--- src/rtl/cpu_route_pkg.sv ---
// Shared routing definitions for the ALU-result steering path: destination
// lane indices, the dest-index width helper and the {dest, data} entry type.
package cpu_route_pkg;

  localparam int unsigned DEST_GPR = 0;
  localparam int unsigned DEST_RAM = 1;
  localparam int unsigned DEST_PC  = 2;

  localparam int unsigned ROUTE_WIDTH    = 32;
  localparam int unsigned ROUTE_NUM_DEST = 3;

  // Width of a destination index able to address n lanes (at least 1 bit).
  function automatic int unsigned dest_w(input int unsigned n);
    return (n < 2) ? 1 : $clog2(n);
  endfunction

  // Entry for the default CPU configuration, shared with decoder and operand select.
  typedef struct packed {
    logic [dest_w(ROUTE_NUM_DEST)-1:0] dest;
    logic [ROUTE_WIDTH-1:0]            data;
  } route_entry_t;

endpackage

--- src/rtl/result_router_if.sv ---
// Producer/consumer bundle of the result router: push side, per-lane
// delivery side, flush and status.
interface result_router_if #(
  parameter int unsigned WIDTH    = 32,
  parameter int unsigned NUM_DEST = 3,
  parameter int unsigned DEPTH    = 4
);
  import cpu_route_pkg::*;

  localparam int unsigned DEST_W = dest_w(NUM_DEST);

  logic                      in_valid;
  logic                      in_ready;
  logic [DEST_W-1:0]         in_dest;
  logic [WIDTH-1:0]          in_data;
  logic [NUM_DEST-1:0]       out_valid;
  logic [NUM_DEST*WIDTH-1:0] out_data;
  logic [NUM_DEST-1:0]       out_ready;
  logic                      flush;
  logic [$clog2(DEPTH+1)-1:0] count;
  logic                      err_dest;

  // Environment side: producer, consumers and branch unit.
  modport master (
    output in_valid, in_dest, in_data, out_ready, flush,
    input  in_ready, out_valid, out_data, count, err_dest
  );

  // Router side.
  modport slave (
    input  in_valid, in_dest, in_data, out_ready, flush,
    output in_ready, out_valid, out_data, count, err_dest
  );
endinterface

--- src/rtl/result_fifo.sv ---
// DEPTH-entry FIFO with explicit occupancy counter and synchronous flush.
// Storage is not reset; only pointers and count are.
module result_fifo #(
  parameter int unsigned W     = 34,
  parameter int unsigned DEPTH = 4
) (
  input  logic                       clk,
  input  logic                       rst,
  input  logic                       push_i,
  input  logic                       pop_i,
  input  logic                       flush_i,
  input  logic [W-1:0]               wdata_i,
  output logic [W-1:0]               rdata_o,
  output logic [$clog2(DEPTH+1)-1:0] count_o,
  output logic                       full_o,
  output logic                       empty_o
);
  localparam int unsigned PTR_W = $clog2(DEPTH);
  localparam int unsigned CNT_W = $clog2(DEPTH+1);

  logic [W-1:0]     mem_q [DEPTH];
  logic [PTR_W-1:0] wr_ptr_q, wr_ptr_d;
  logic [PTR_W-1:0] rd_ptr_q, rd_ptr_d;
  logic [CNT_W-1:0] count_q, count_d;
  logic             do_push, do_pop;

  assign full_o  = (count_q == CNT_W'(DEPTH));
  assign empty_o = (count_q == '0);
  assign do_push = push_i && !full_o && !flush_i;
  assign do_pop  = pop_i && !empty_o;
  assign rdata_o = mem_q[rd_ptr_q];
  assign count_o = count_q;

  // Next pointer/count; DEPTH is a power of two so pointers wrap naturally.
  always_comb begin
    wr_ptr_d = wr_ptr_q;
    rd_ptr_d = rd_ptr_q;
    count_d  = count_q;
    if (flush_i) begin
      wr_ptr_d = '0;
      rd_ptr_d = '0;
      count_d  = '0;
    end else begin
      if (do_push) wr_ptr_d = wr_ptr_q + PTR_W'(1);
      if (do_pop)  rd_ptr_d = rd_ptr_q + PTR_W'(1);
      case ({do_push, do_pop})
        2'b10:   count_d = count_q + CNT_W'(1);
        2'b01:   count_d = count_q - CNT_W'(1);
        default: count_d = count_q;
      endcase
    end
  end

  // Pointer and occupancy registers; reset beats flush and handshakes.
  always_ff @(posedge clk) begin
    if (rst) begin
      wr_ptr_q <= '0;
      rd_ptr_q <= '0;
      count_q  <= '0;
    end else begin
      wr_ptr_q <= wr_ptr_d;
      rd_ptr_q <= rd_ptr_d;
      count_q  <= count_d;
    end
  end

  // Entry storage, written only on an accepted push.
  always_ff @(posedge clk) begin
    if (do_push) mem_q[wr_ptr_q] <= wdata_i;
  end

endmodule

--- src/rtl/result_router.sv ---
// Buffers tagged ALU results and presents the FIFO head to exactly one
// destination lane; entries with an out-of-range dest are dropped with err_dest.
module result_router
  import cpu_route_pkg::*;
#(
  parameter int unsigned WIDTH    = 32,
  parameter int unsigned NUM_DEST = 3,
  parameter int unsigned DEPTH    = 4
) (
  input  logic             clk,
  input  logic             rst,
  result_router_if.slave   bus
);
  localparam int unsigned DEST_W  = dest_w(NUM_DEST);
  localparam int unsigned ENTRY_W = DEST_W + WIDTH;

  typedef struct packed {
    logic [DEST_W-1:0] dest;
    logic [WIDTH-1:0]  data;
  } entry_t;

  entry_t wr_entry, head;
  logic   full, empty, push, pop, head_legal, lane_pop, drop;

  assign wr_entry     = '{dest: bus.in_dest, data: bus.in_data};
  assign bus.in_ready = !full && !bus.flush;
  assign push         = bus.in_valid && bus.in_ready;

  result_fifo #(
    .W     (ENTRY_W),
    .DEPTH (DEPTH)
  ) u_fifo (
    .clk     (clk),
    .rst     (rst),
    .push_i  (push),
    .pop_i   (pop),
    .flush_i (bus.flush),
    .wdata_i (wr_entry),
    .rdata_o (head),
    .count_o (bus.count),
    .full_o  (full),
    .empty_o (empty)
  );

  assign head_legal = (32'(head.dest) < NUM_DEST);

  // Lane demux of the registered head: one-hot valid, unselected lanes zero.
  always_comb begin
    bus.out_valid = '0;
    bus.out_data  = '0;
    for (int unsigned i = 0; i < NUM_DEST; i++) begin
      if (!empty && head_legal && (head.dest == DEST_W'(i))) begin
        bus.out_valid[i]               = 1'b1;
        bus.out_data[i*WIDTH +: WIDTH] = head.data;
      end
    end
  end

  // Illegal heads pop themselves in the cycle they appear and flag err_dest.
  assign lane_pop     = |(bus.out_valid & bus.out_ready);
  assign drop         = !empty && !head_legal;
  assign pop          = lane_pop || drop;
  assign bus.err_dest = drop;

endmodule

--- src/flat_wrapper.sv ---
// flat-port wrapper written by rule: the top's interface ports become plain ports
module result_router_flat import cpu_route_pkg::*;
#(
  parameter int unsigned WIDTH    = 32,
  parameter int unsigned NUM_DEST = 3,
  parameter int unsigned DEPTH    = 4
)
  (clk, rst, bus_in_valid, bus_in_dest, bus_in_data, bus_out_ready, bus_flush, bus_in_ready, bus_out_valid, bus_out_data, bus_count, bus_err_dest);
  result_router_if #(.WIDTH(WIDTH), .NUM_DEST(NUM_DEST), .DEPTH(DEPTH)) bus_i ();
  input  logic clk;
  input  logic rst;
  input wire logic [$bits(bus_i.in_valid)-1:0] bus_in_valid;
  input wire logic [$bits(bus_i.in_dest)-1:0] bus_in_dest;
  input wire logic [$bits(bus_i.in_data)-1:0] bus_in_data;
  input wire logic [$bits(bus_i.out_ready)-1:0] bus_out_ready;
  input wire logic [$bits(bus_i.flush)-1:0] bus_flush;
  output wire logic [$bits(bus_i.in_ready)-1:0] bus_in_ready;
  output wire logic [$bits(bus_i.out_valid)-1:0] bus_out_valid;
  output wire logic [$bits(bus_i.out_data)-1:0] bus_out_data;
  output wire logic [$bits(bus_i.count)-1:0] bus_count;
  output wire logic [$bits(bus_i.err_dest)-1:0] bus_err_dest;
  assign bus_i.in_valid = bus_in_valid;
  assign bus_i.in_dest = bus_in_dest;
  assign bus_i.in_data = bus_in_data;
  assign bus_i.out_ready = bus_out_ready;
  assign bus_i.flush = bus_flush;
  assign bus_in_ready = bus_i.in_ready;
  assign bus_out_valid = bus_i.out_valid;
  assign bus_out_data = bus_i.out_data;
  assign bus_count = bus_i.count;
  assign bus_err_dest = bus_i.err_dest;
  result_router #(.WIDTH(WIDTH), .NUM_DEST(NUM_DEST), .DEPTH(DEPTH)) u_core (.clk(clk), .rst(rst), .bus(bus_i));
endmodule
--- config.mk ---
export PLATFORM = ihp-sg13g2
export DESIGN_NAME = result_router_flat
export DESIGN_NICKNAME = d
export VERILOG_FILES = /design/src/rtl/cpu_route_pkg.sv /design/src/rtl/result_router_if.sv /design/src/rtl/result_fifo.sv /design/src/rtl/result_router.sv /design/src/flat_wrapper.sv
export SDC_FILE = /design/constraint.sdc
export NUM_CORES = 1
export LEC_CHECK = 0
export BUFFER_PORTS_ARGS = -buffer_cell sg13g2_buf_2
export CAP_MARGIN = 5
export CORE_ASPECT_RATIO = 1.75
export CORE_MARGIN = 24
export CORE_UTILIZATION = 50
export CTS_BUF_LIST = sg13g2_buf_4 sg13g2_buf_8
export CTS_CLUSTER_DIAMETER = 50
export DETAILED_ROUTE_END_ITERATION = 6
export PLACE_DENSITY_LB_ADDON = 0.12
export SKIP_CTS_REPAIR_TIMING = 1
export SYNTH_ARGS = -nofsm -noshare
export SYNTH_HDL_FRONTEND = slang
export SYNTH_SLANG_ARGS = --single-unit
--- constraint.sdc ---
create_clock -name clk -period 1.6 [get_ports clk]
set_input_delay 0.32 -clock clk [delete_from_list [all_inputs] [get_ports clk]]
set_output_delay 0.32 -clock clk [all_outputs]
set_load 0.02 [all_outputs]
# Yosys cells after proc, flatten, opt, wreduce, memory -nomap -nowiden
# Memory sizes are Yosys's and may differ from the RTL's. A register that Yosys moved wholly into a read port is not among the register bits.
# Cells that the tools add are included.
[totals] ramBits=136 mem_count=1 input_bits=41 word_cells=46 register_bits=7 out_inout_bits=104
[memory_table] name="u_core.u_fifo.mem_q" words=4 word_bits=34 rd=1 rd_clocked_by_memory_dff=1 wr=1 line="result_fifo.sv:21" rtl="logic [W-1:0] mem_q [DEPTH];"
[classes] n_mux=11 n_eq_ne=5 n_lt_le_gt_ge=1 reduce_logical=20 add_sub_neg=4 n_bitwise=1
[op_table] op="two-way mux 32 bit" count=3
[op_table] op="logical AND 1 bit" count=10
[op_table] op="case mux 3 bit (2 select lines)" count=1
[op_table] op="two-way mux 1 bit" count=5
[op_table] op="adder 2 x 1 -> 2 bit, second input constant" count=2
[op_table] op="equality test 2 x 1 -> 1 bit, second input constant" count=2
[op_table] op="equality test 2 bit, second input constant" count=2
[op_table] op="zero test 1 bit" count=4
[op_table] op="two-way mux 2 bit" count=2
[op_table] op="adder 3 x 1 -> 3 bit, second input constant" count=1
[op_table] op="bitwise AND 3 bit" count=1
[op_table] op="equality test 3 bit, second input constant" count=1
[op_table] op="zero test 3 bit" count=1
[op_table] op="OR reduction 3 bit" count=1
[op_table] op="subtractor 3 x 1 -> 3 bit, second input constant" count=1
[op_table] op="zero test 2 bit" count=1
[op_table] op="less-than comparator 2 bit, second input constant" count=1
[op_table] op="nonzero test 2 bit" count=1
[op_table] op="OR reduction 2 bit" count=1
[op_table] op="logical OR 1 bit" count=1

# Longest topological paths before layout
# Gate-level depths: netlist of run 1.
[depth] word_depth=11 ltp_mapped=8 mapped_depth_nobuf=6

# By module
# Synthesis of run 1 repeated with hierarchy kept, for this count alone.
[unflattened] cells_unflattened=509 hier_area_um2=13114.5
[by_module_without_submodules] mod="result_fifo" area_each_um2=11895.2 cells_per_inst=392 n_inst=1 seq_area_each_um2=7103.4
[by_module_without_submodules] mod="result_router" area_each_um2=1219.3 cells_per_inst=117 n_inst=1 seq_area_each_um2=0.0

# Worst setup path after synthesis of run 1
# No wires, ideal clock.
[synth_path] path_type="register -> output" startpoint="reg with a tool-made name" endpoint="out bus_out_data[86]" t_arrival_ps=1094 path_buffers=2 t_required_ps=1280 setup_slack_ps=186 path_stages_with_launch=7 path_cell_list="dfrbpq_1 -> buf_8 -> mux4_1 -> inv_1 -> nor3_2 -> buf_1 -> and2_1"
[synth_rtl] item="to (decl)" line="flat_wrapper.sv:19" rtl="output wire logic [$bits(bus_i.out_data)-1:0] bus_out_data;"

==> summary.md, run 1 <==
| Metric | Value |
|---|---|
| Status | finished with violations |
| Failing checks | max-fanout violations, negative setup slack |
| Die area | ~43000 um^2 |
| Sequential share of the synthesized area | 56.45% |
| Drt via density | approximately 5.5 |
| Critical Path AT | 1.46 ns |
| Top FF cell, synth | dfrbpq_1 |
| GRT Overall Usage | 8.299% |
| CP Capture Type | output pin |
| Nets | just over 900 |
| First-pass GRT wire length | around 40000 um |
| Cell with the most instances after synthesis | dfrbpq_1 |
| Placed Area | approximately 15000 um^2 |
| Core area | 24400 um^2 |
| Slew margin rel. | 89.17% |
| H-tree depth | 5 |
| Top Family by Delay on Critical Path | multiplexers |
| # fillers | 971 |
| Final setup margin | -0.1825 ns |
| Placed cell count | 808 |
| DR WL Metal3 | 12070 um |
| CP max stage delay | 0.33 ns |
| Gr ovfl total | 0 |
| Final setup vio count | 99 |
| Pwr/cell area | 559.4 nW/um^2 |
| Tmin final | 1.782 ns |
| Clk buf depth | 3 |
| Share of the synthesized area in the top cell type | 56.45% |
| Die H | 257.9 um |
| RSZ-0062 raised after global routing | true |
| Synth cell count leaders | 145 x dfrbpq_1, 137 x mux2_1, 97 x and2_1, 34 x mux4_1 |
| Area grow syn2layout | 39.88% |
| Clk Latency, worst-skew pair | 0.30 ns |
| Synth Instances | 495 |
| Max Clk Rate | between 0.5 and 0.6 GHz |
| Clock Skews | 0.008619 ns |
| Metal4 wire length | 294 um |
| DRC viols | 0 |
| Critical Path, Cell by Cell | mux4_1 -> nor3_2 -> buf_8 -> buf_16 -> and2_1 -> buf_8 |
| Critical path launch point type | register |
| IR drop worst, VDD | around 9.5 mV |
| Fin crit share | 111.4% |
| Initial drt markers | 198 |
| Clock Pin Slew Worst Setup and Hold Paths | 0.03 ns |
| CTS tree | built |
| Max-fanout violation count | 1 |
| Avg Cell Area, Syn | 25.42 um^2 |
| Wl on Metal2 | 15180 um |
| Num tapcells | 0 |
| Vias post-DR | 4882 |
| Ant diodes | 0 |
| WP data required | roughly 1.3 ns |
| Fin cells | 882 |
| Slew Viols, Final | 0 |
| WP buf/inv | 3 |
| Critical-path top delay cell | mux4_1 |
| Total CTS buffers | 49 |
| First drt pass iteration count | 4 |
| Share of cells above drive strength 1 | between 20% and 30% |
| Worst hold path class | in -> reg |
| Ranking of synthesized cells by area | dfrbpq_1 56%, mux2_1 20%, mux4_1 10% |
| Port Buf Inserts | 144 |
| Synthesized area | 12580 um^2 |
| Post-DR wirelength/cell | 31.23 um |
| Post-DRT Antenna Nets | 0 |
| Worst-path fanout max | 8 |
| Number of max-cap violations | 0 |
| Post-synthesis register bit count | approximately 150 |
| Initial antenna violation count | 0 |
| I/O pin cnt | 145 |
| Most used cell, CP | buf_8 |
| Yosys top cell by area | dfrbpq_1 |
| Warnings from Yosys | 1 |
| Crit path kind | reg -> out |
| Clock tree sinks | 145 |
| Gpl congestion | just under 0.6 |
| Core Util, Final | approximately 70% |
| Initial core utilization | 51.58% |
| Reg2reg setup slack | 0.18 ns |
| Vias in the first global route | 5335 |
| Worst Reg-to-Reg Cells | 7 |
| Routed WL | 27550 um |
| Static Leakage | 0.6025 uW |
| FF-to-FF End | u_core.u_fifo.count_o[2]$_SDFFE_PP0P_ |
| Worst Tran Pin Value | 0.2715 ns |
| Yosys cell types | 28 |
| Crit path to | bus_out_data[15] |
| Crit path depth | 6 |
| Die X-Extent | ~170 um |
| Final hold vios | 0 |
| Post-route cell area | approximately 18000 um^2 |
| Pin count of the biggest net entering global routing | 17 |
| Post-DP HPWL | about 20000 um |
| Clk root buf | buf_8 |
| Row cnt | 54 |
## cells in the final DEF (no fill, tap or decap), drive strengths merged
cell / Yosys / final
and2: 97 / 97
nand2b: 2 / 2
a21oi: 4 / 4
dfrbpq: 145 / 145
nor3: 3 / 3
xor2: 2 / 2
or2: 2 / 2
a21o: 2 / 2
nand2: 4 / 4
mux2: 138 / 138
nand3b: 1 / 1
tiehi: 1 / 145
nor2: 9 / 9
buf: 35 / 263
nand3: 5 / 5
or3: 1 / 1
or4: 1 / 1
nand4: 1 / 1
o21ai: 1 / 1
xnor2: 3 / 3
inv: 4 / 19
mux4: 34 / 34
## where the power goes
group          internal, uW  total (uW)  switching [uW]
combinational           500         860             361
sequential             5400        5540             140
clock                  2270        3450            1180
total                  8170        9850            1680
## final cells by class
type | instances | area [um^2] | area share [%]
repair buffers | 214 | 3068 | 17.43
multi-input cells | 310 | 5115 | 29.06
clock buffers | 49 | 1156 | 6.566
clock inverters | 15 | 81.65 | 0.4639
inverters | 4 | 21.77 | 0.1237
flip-flops and latches | 145 | 7107 | 40.38
tie cells | 145 | 1052 | 5.979
## registers in the layout (all words and copies together), names as in the netlist, named ones only
register / cells
u_core.u_fifo.count_o: 3
u_core.u_fifo.wr_ptr_q: 2
u_core.u_fifo.rd_ptr_q: 2
u_core.u_fifo.mem_q: 136
## per-layer routing
metal / global-route usage, % / share of wire (%)
Metal5: 0 / 0
Metal4: 0 / 1.1
Metal3: 13.17 / 44
Metal2: 20.89 / 55
## stage by stage
step | TNS, ns | total power (uW) | hold WS [ns] | setup WS (ns)
floorplan | 0 | 6067 | 0.2988 | 0.1856
global placement | 0 | 6287 | 0.3082 | 0.09591
detailed placement | 0 | 6325 | 0.3095 | 0.06612
CTS | -21.22 | 9761 | 0.2109 | -0.2598
global route | -21.06 | 10140 | 0.2057 | -0.2694
finish | -12.86 | 9847 | 0.2306 | -0.1825
## cells by family (layout without fill, tap and decap cells)
logic type	after synthesis	in the layout	synth area share [%]
mux	172	172	30.21
flops	145	145	56.45
simple gates	126	126	9.128
buf+inv	39	282	2.970
compound gates	7	7	0.6056
xor+xnor	5	5	0.5768
other cells	1	145	0.05768
## worst min path at each step
stage | startpoint | end | slack, ns | cells after the start
after CTS | bus_in_data[18] | u_core.u_fifo.mem_q[3][18]$_DFFE_PP_ | 0.21 | 2
after detailed placement | u_core.u_fifo.mem_q[2][19]$_DFFE_PP_ | u_core.u_fifo.mem_q[2][19]$_DFFE_PP_ | 0.31 | 1
final | bus_in_data[18] | u_core.u_fifo.mem_q[3][18]$_DFFE_PP_ | 0.23 | 2
after global placement | u_core.u_fifo.mem_q[1][18]$_DFFE_PP_ | u_core.u_fifo.mem_q[1][18]$_DFFE_PP_ | 0.31 | 1
after floorplan | u_core.u_fifo.mem_q[1][23]$_DFFE_PP_ | u_core.u_fifo.mem_q[1][23]$_DFFE_PP_ | 0.30 | 1
after global routing | bus_in_data[16] | u_core.u_fifo.mem_q[0][16]$_DFFE_PP_ | 0.21 | 2
Note: power is estimated with default switching activity, not from simulation.
==> run 2: changes to the inputs <==
- CTS_CLUSTER_DIAMETER: 50 -> unset
- PLACE_DENSITY_LB_ADDON: 0.12 -> 0.3
==> run 2 against run 1 <==
Net effect: the flow still finishes with violations (max-fanout violations, negative setup slack); register-to-register slack worse by 0.04 ns; clock power hardly changed; wire length is 2.6% lower; sequential share of layout area is 0.19 points higher; total power is 0.34% lower; critical endpoint is now bus_out_valid[2].
==> summary.md, run 2 (synthesized netlist as in run 1, its figures left out) <==
| Metric | Value |
|---|---|
| Max reg flops | between 100 and 150 |
| Critical path launch point type | register |
| Die H | 257.9 um |
| Slew Viols, Final | 0 |
| Status | finished with violations |
| Clk Latency, worst-skew pair | roughly 0.3 ns |
| Placed cell count | 806 |
| Reg2reg setup slack | 0.14 ns |
| Port Buf Inserts | 144 |
| DR WL Metal3 | 11560 um |
| Fin cells | 887 |
| Final setup vio count | 99 |
| Die X-Extent | 167.9 um |
| Post-DR wirelength/cell | 30.24 um |
| Metal4 wire length | roughly 190 um |
| First drt pass iteration count | 4 |
| Number of max-cap violations | 0 |
| Initial antenna violation count | 0 |
| WP data required | 1.28 ns |
| Pwr/cell area | 560.1 nW/um^2 |
| H-tree depth | 5 |
| Num tapcells | 0 |
| I/O pin cnt | 145 |
| Worst Hold End | u_core.u_fifo.mem_q[3][17]$_DFFE_PP_ |
| First-pass GRT wire length | about 40000 um |
| Share of cells above drive strength 1 | 28.18% |
| Post-DRT Antenna Nets | 0 |
| Total CTS buffers | around 50 |
| FF-to-FF End | u_core.u_fifo.count_o[1]$_SDFFE_PP0P_ |
| Initial core utilization | 51.58% |
| Worst hold path class | in -> reg |
| Max-fanout violation count | 1 |
| Slew margin rel. | about 89% |
| Core area | 24400 um^2 |
| Final hold vios | 0 |
| Clk buf depth | 3 |
| DRC viols | 0 |
| Clk root buf | buf_8 |
| Hold wc startpoint | bus_in_data[17] |
| Initial drt markers | 229 |
| Post-DP HPWL | 20340 um |
| Clock Skews | 0.005357 ns |
| Clock Pin Slew Worst Setup and Hold Paths | 0.03 ns |
| Wl on Metal2 | 15080 um |
| IR drop worst, VDD | 17.14 mV |
| Routed WL | between 20000 and 30000 um |
| Vias in the first global route | 5340 |
| Ant diodes | 0 |
| Nets | 915 |
| CTS tree | built |
| Worst Reg-to-Reg Cells | 7 |
| Total Power | 9814 uW |
| Gpl congestion | 0.5800 |
| # fillers | 986 |
| Top reg by flops | u_core.u_fifo.mem_q |
| CP Capture Type | output pin |
| Static Leakage | 0.6010 uW |
| Crit path kind | reg -> out |
| Final setup margin | -0.2355 ns |
| GRT Overall Usage | around 8.2% |
| Max Clk Rate | around 0.54 GHz |
| Pin count of the biggest net entering global routing | 17 |
| Clock tree sinks | around 150 |
| Area grow syn2layout | 39.24% |
| Critical Path AT | 1.52 ns |
| Die area | 43300 um^2 |
| Hold Path Depth | 2 |
| Row cnt | 54 |
| Gr ovfl total | 0 |
| RSZ-0062 raised after global routing | true |
| Worst Tran Pin Value | 0.2739 ns |
| Most common cell after layout, fill and taps aside | tiehi |
| Worst-path fanout max | 8 |
| Failing checks | max-fanout violations, negative setup slack |
| Tmin final | 1.836 ns |
| Commonest non-fill, non-tap cells in the layout | 145 x tiehi, 143 x dfrbpq_1, 137 x mux2_1 |
| Vias post-DR | 4878 |
| Worst hold slack | 0.2358 ns |
| Fin crit share | 114.7% |
| Drt via density | between 5 and 6 |
## run 2: changes by cell type in the layout (fill, tap and decap cells not counted), sizes merged
cell / change
buf: +5
## run 2: report_power, final
group / internal [uW] / total [uW] / switching (uW)
clock network: 2270 / 3420 / 1160
logic: 493 / 850 / 358
registers: 5400 / 5540 / 138
## run 2: metrics by stage
stage | cell area [um^2] | utilization, % | TNS (ns) | setup slack [ns]
floorplan | 13630 | - | 0 | 0.1856
global placement | 15160 | 62.16 | 0 | 0.05583
CTS | 16400 | 67.23 | -25.04 | -0.3405
finish | 17520 | 71.81 | -15.47 | -0.2355
global route | 17520 | 71.81 | -23.33 | -0.3092
detailed placement | 15160 | 62.16 | -0.04247 | -0.01908
## run 2: worst max-delay path by stage
stage / from / end / slack, ns / cells past startpoint
after floorplan: register / bus_out_data[86] / 0.19 / 6
after CTS: register / bus_out_data[25] / -0.34 / 6
after global routing: register / bus_out_valid[2] / -0.31 / 7
after detailed placement: register / bus_out_data[25] / -0.02 / 6
final: register / bus_out_valid[2] / -0.24 / 7
after global placement: register / bus_out_data[51] / 0.06 / 7
## run 2: metal layers
| layer | share of wire (%) | GRT usage (%) | up-vias |
|---|---|---|---|
| Metal5 | 0 | 0 | - |
| Metal4 | 0.69 | 0.03126 | 0 |
| Metal3 | 43 | 12.75 | 48 |
| Metal2 | 56 | 20.89 | 2283 |
| Metal1 | - | - | 2547 |
## run 2: worst max-delay path: stages (launching register included)
cell and delay [ns]:
dfrbpq_2 0.21, mux4_1 0.30, buf_1 0.10, nor3_2 0.16, buf_8 0.14, buf_16 0.08, buf_1 0.12, buf_16 0.10
## run 2: cell type report
class	count	area, um^2	share of cell area [%]
clock buffer	49	1156	6.597
clock inverter	15	81.65	0.4660
inverter	4	21.77	0.1243
multi-input combinational	310	5113	29.18
sequential	145	7107	40.57
tie	145	1052	6.007
timing repair buffer	219	2988	17.06
==> run 3: changes to the inputs <==
- clock period: 1.6 -> 1.63 ns (I/O delays scaled with it)
==> run 3 against run 2 <==
Net effect: count of clock-buffer cells in the layout is the same; design area shrank 0.94%; critical endpoint is now bus_out_data[27]; first-iteration DRC count shrank 15%; highest routed layer unchanged; die area is the same; clock power shrank 1%; register-to-register slack gained 0.02 ns; total power shrank 1.7%; sequential power shrank 2%; the flow still finishes with violations (max-fanout violations, negative setup slack); sequential cell count is the same; setup slack gained 0.095 ns.
==> summary.md, run 3 (synthesized netlist as in run 1, its figures left out) <==
| Metric | Value |
|---|---|
| Port Buf Inserts | 144 |
| Core area | 24400 um^2 |
| Clock tree sinks | 145 |
| Die X-Extent | 167.9 um |
| Critical Path AT | 1.44 ns |
| Gpl congestion | 0.5871 |
| Hold wc startpoint | bus_in_data[20] |
| Power share of the combinational group | 8.6% |
| Critical-path top delay cell | mux4_1 |
| Fin crit share | 108.6% |
| Crit path kind | reg -> out |
| Pin count of the biggest net entering global routing | 17 |
| Worst Hold End | u_core.u_fifo.mem_q[2][20]$_DFFE_PP_ |
| Area grow syn2layout | 37.92% |
| Row cnt | 54 |
| Post-route cell area | between 15000 and 20000 um^2 |
| Share of cells above drive strength 1 | around 28% |
| Slew margin rel. | a little over four fifths |
| Switching pwr | 1640 uW |
| Initial drt markers | between 150 and 200 |
| Drt via density | 5.456 |
| Total CTS buffers | 49 |
| Top reg by flops | u_core.u_fifo.mem_q |
| Initial antenna violation count | 0 |
| # fillers | approximately 990 |
| Core Util, Final | 71.14% |
| Nets | 905 |
| Routed WL | ~27000 um |
| Slew Viols, Final | 0 |
| Vias post-DR | 4785 |
| Die H | 257.9 um |
| GRT Overall Usage | 8.188% |
| Sequential share of power | 56.4% |
| Total Power | 9645 uW |
| Tmin final | 1.771 ns |
| Static Leakage | around 0.61 uW |
| CTS tree | built |
| Max-fanout violation count | 1 |
| Hold Path Depth | 2 |
| Final hold vios | 0 |
| Placed Area | 15080 um^2 |
| FF-to-FF End | u_core.u_fifo.count_o[2]$_SDFFE_PP0P_ |
| Pwr/cell area | about 560 nW/um^2 |
| DR WL Metal3 | 11590 um |
| RSZ-0062 raised after global routing | true |
| CP max stage delay | 0.31 ns |
| DR top layer | Metal4 |
| Metal4 wire length | 192 um |
| Critical Path, Cell by Cell | mux4_1 -> nor3_2 -> buf_8 -> buf_1 -> and2_1 -> buf_2 |
| Worst Reg-to-Reg Cells | 8 |
| Max reg flops | 136 |
| Ant diodes | 0 |
| DRC viols | 0 |
| Sw Share | 17.00% |
| Failing checks | max-fanout violations, negative setup slack |
| Initial core utilization | 51.58% |
| H-tree depth | 5 |
| Clk root buf | buf_8 |
| Wl on Metal2 | 14730 um |
| IR drop worst, VDD | 8.275 mV |
| Commonest non-fill, non-tap cells in the layout | 145 x tiehi, 144 x dfrbpq_1, 137 x mux2_1 |
| Reg2reg setup slack | 0.16 ns |
| First drt pass iteration count | 4 |
| Worst Tran Pin Value | 0.3864 ns |
| First-pass GRT wire length | 39510 um |
| Clock Skews | 0.005895 ns |
| Status | finished with violations |
| Vias in the first global route | 5304 |
| Die area | 43300 um^2 |
| Int Pwr | 8004 uW |
| Post-DRT Antenna Nets | 0 |
| Worst hold slack | approximately 0.24 ns |
| Critical path launch point type | register |
| CP Capture Type | output pin |
| Post-DR wirelength/cell | 30.23 um |
| Clock power share | 35.0% |
| Number of max-cap violations | 0 |
| Clk buf depth | 3 |
| Final setup margin | -0.1409 ns |
| Most common cell after layout, fill and taps aside | tiehi |
| WP data required | 1.30 ns |
| Clk Latency, worst-skew pair | approximately 0.30 ns |
| Max Clk Rate | 0.5647 GHz |
| Post-DP HPWL | 20010 um |
| I/O pin cnt | 145 |
| Worst hold path class | in -> reg |
| Gr ovfl total | 0 |
| Setup_tns | -9.408 ns |
| Worst-path fanout max | 6 |
| Num tapcells | 0 |
| Clock Pin Slew Worst Setup and Hold Paths | 0.02 ns |
| Final setup vio count | 99 |
[run 3: changes by cell type in the layout (fill, tap and decap cells not counted), sizes merged]
| cell | delta |
|---|---|
| buf | -10 |
[run 3: worst max-delay path: cells and delay by family (launching register included)]
family	cells	cell delay [ns]
AND/OR/NAND/NOR	2	0.29
flip-flops	1	0.21
multiplexers	1	0.31
buffers and inverters	3	0.33
[run 3: cell type report]
type	instances	area (um^2)	share of cell area (%)
Multi-Input combinational cell	310	5108	29.43
Tie cell	145	1052	6.064
Sequential cell	145	7105	40.94
Clock buffer	49	1156	6.660
Clock inverter	15	81.65	0.4705
Timing Repair Buffer	209	2830	16.31
Inverter	4	21.77	0.1255
[run 3: through the flow]
stage	setup slack (ns)	cells
3_3_place_gp	0.08010	802
4_1_cts	-0.2781	866
3_5_place_dp	0.05124	802
6_report	-0.1409	877
5_1_grt	-0.2333	877
2_1_floorplan	0.2096	639
[run 3: worst max-delay path by stage]
stage	startpoint	to	slack, ns	cells after the start
detailed placement	register	bus_out_data[47]	0.05	7
floorplan	register	bus_out_data[86]	0.21	6
global route	register	bus_out_data[86]	-0.23	6
CTS	register	bus_out_data[47]	-0.28	7
global placement	register	bus_out_data[77]	0.08	5
finish	register	bus_out_data[27]	-0.14	6
[run 3: layer usage]
metal | vias to the layer above | GRT usage, %
Metal4 | 0 | 0
Metal1 | 2514 | -
Metal5 | - | 0
Metal3 | 40 | 12.93
Metal2 | 2231 | 20.69
[run 3: power groups by stage]
stage / combinational, uW / sequential, uW / clock [uW]
6_report: 828 / 5440 / 3380
4_1_cts: 738 / 5440 / 3420
5_1_grt: 897 / 5460 / 3600
2_1_floorplan: 537 / 5420 / 0
3_3_place_gp: 707 / 5460 / 0
3_5_place_dp: 728 / 5480 / 0
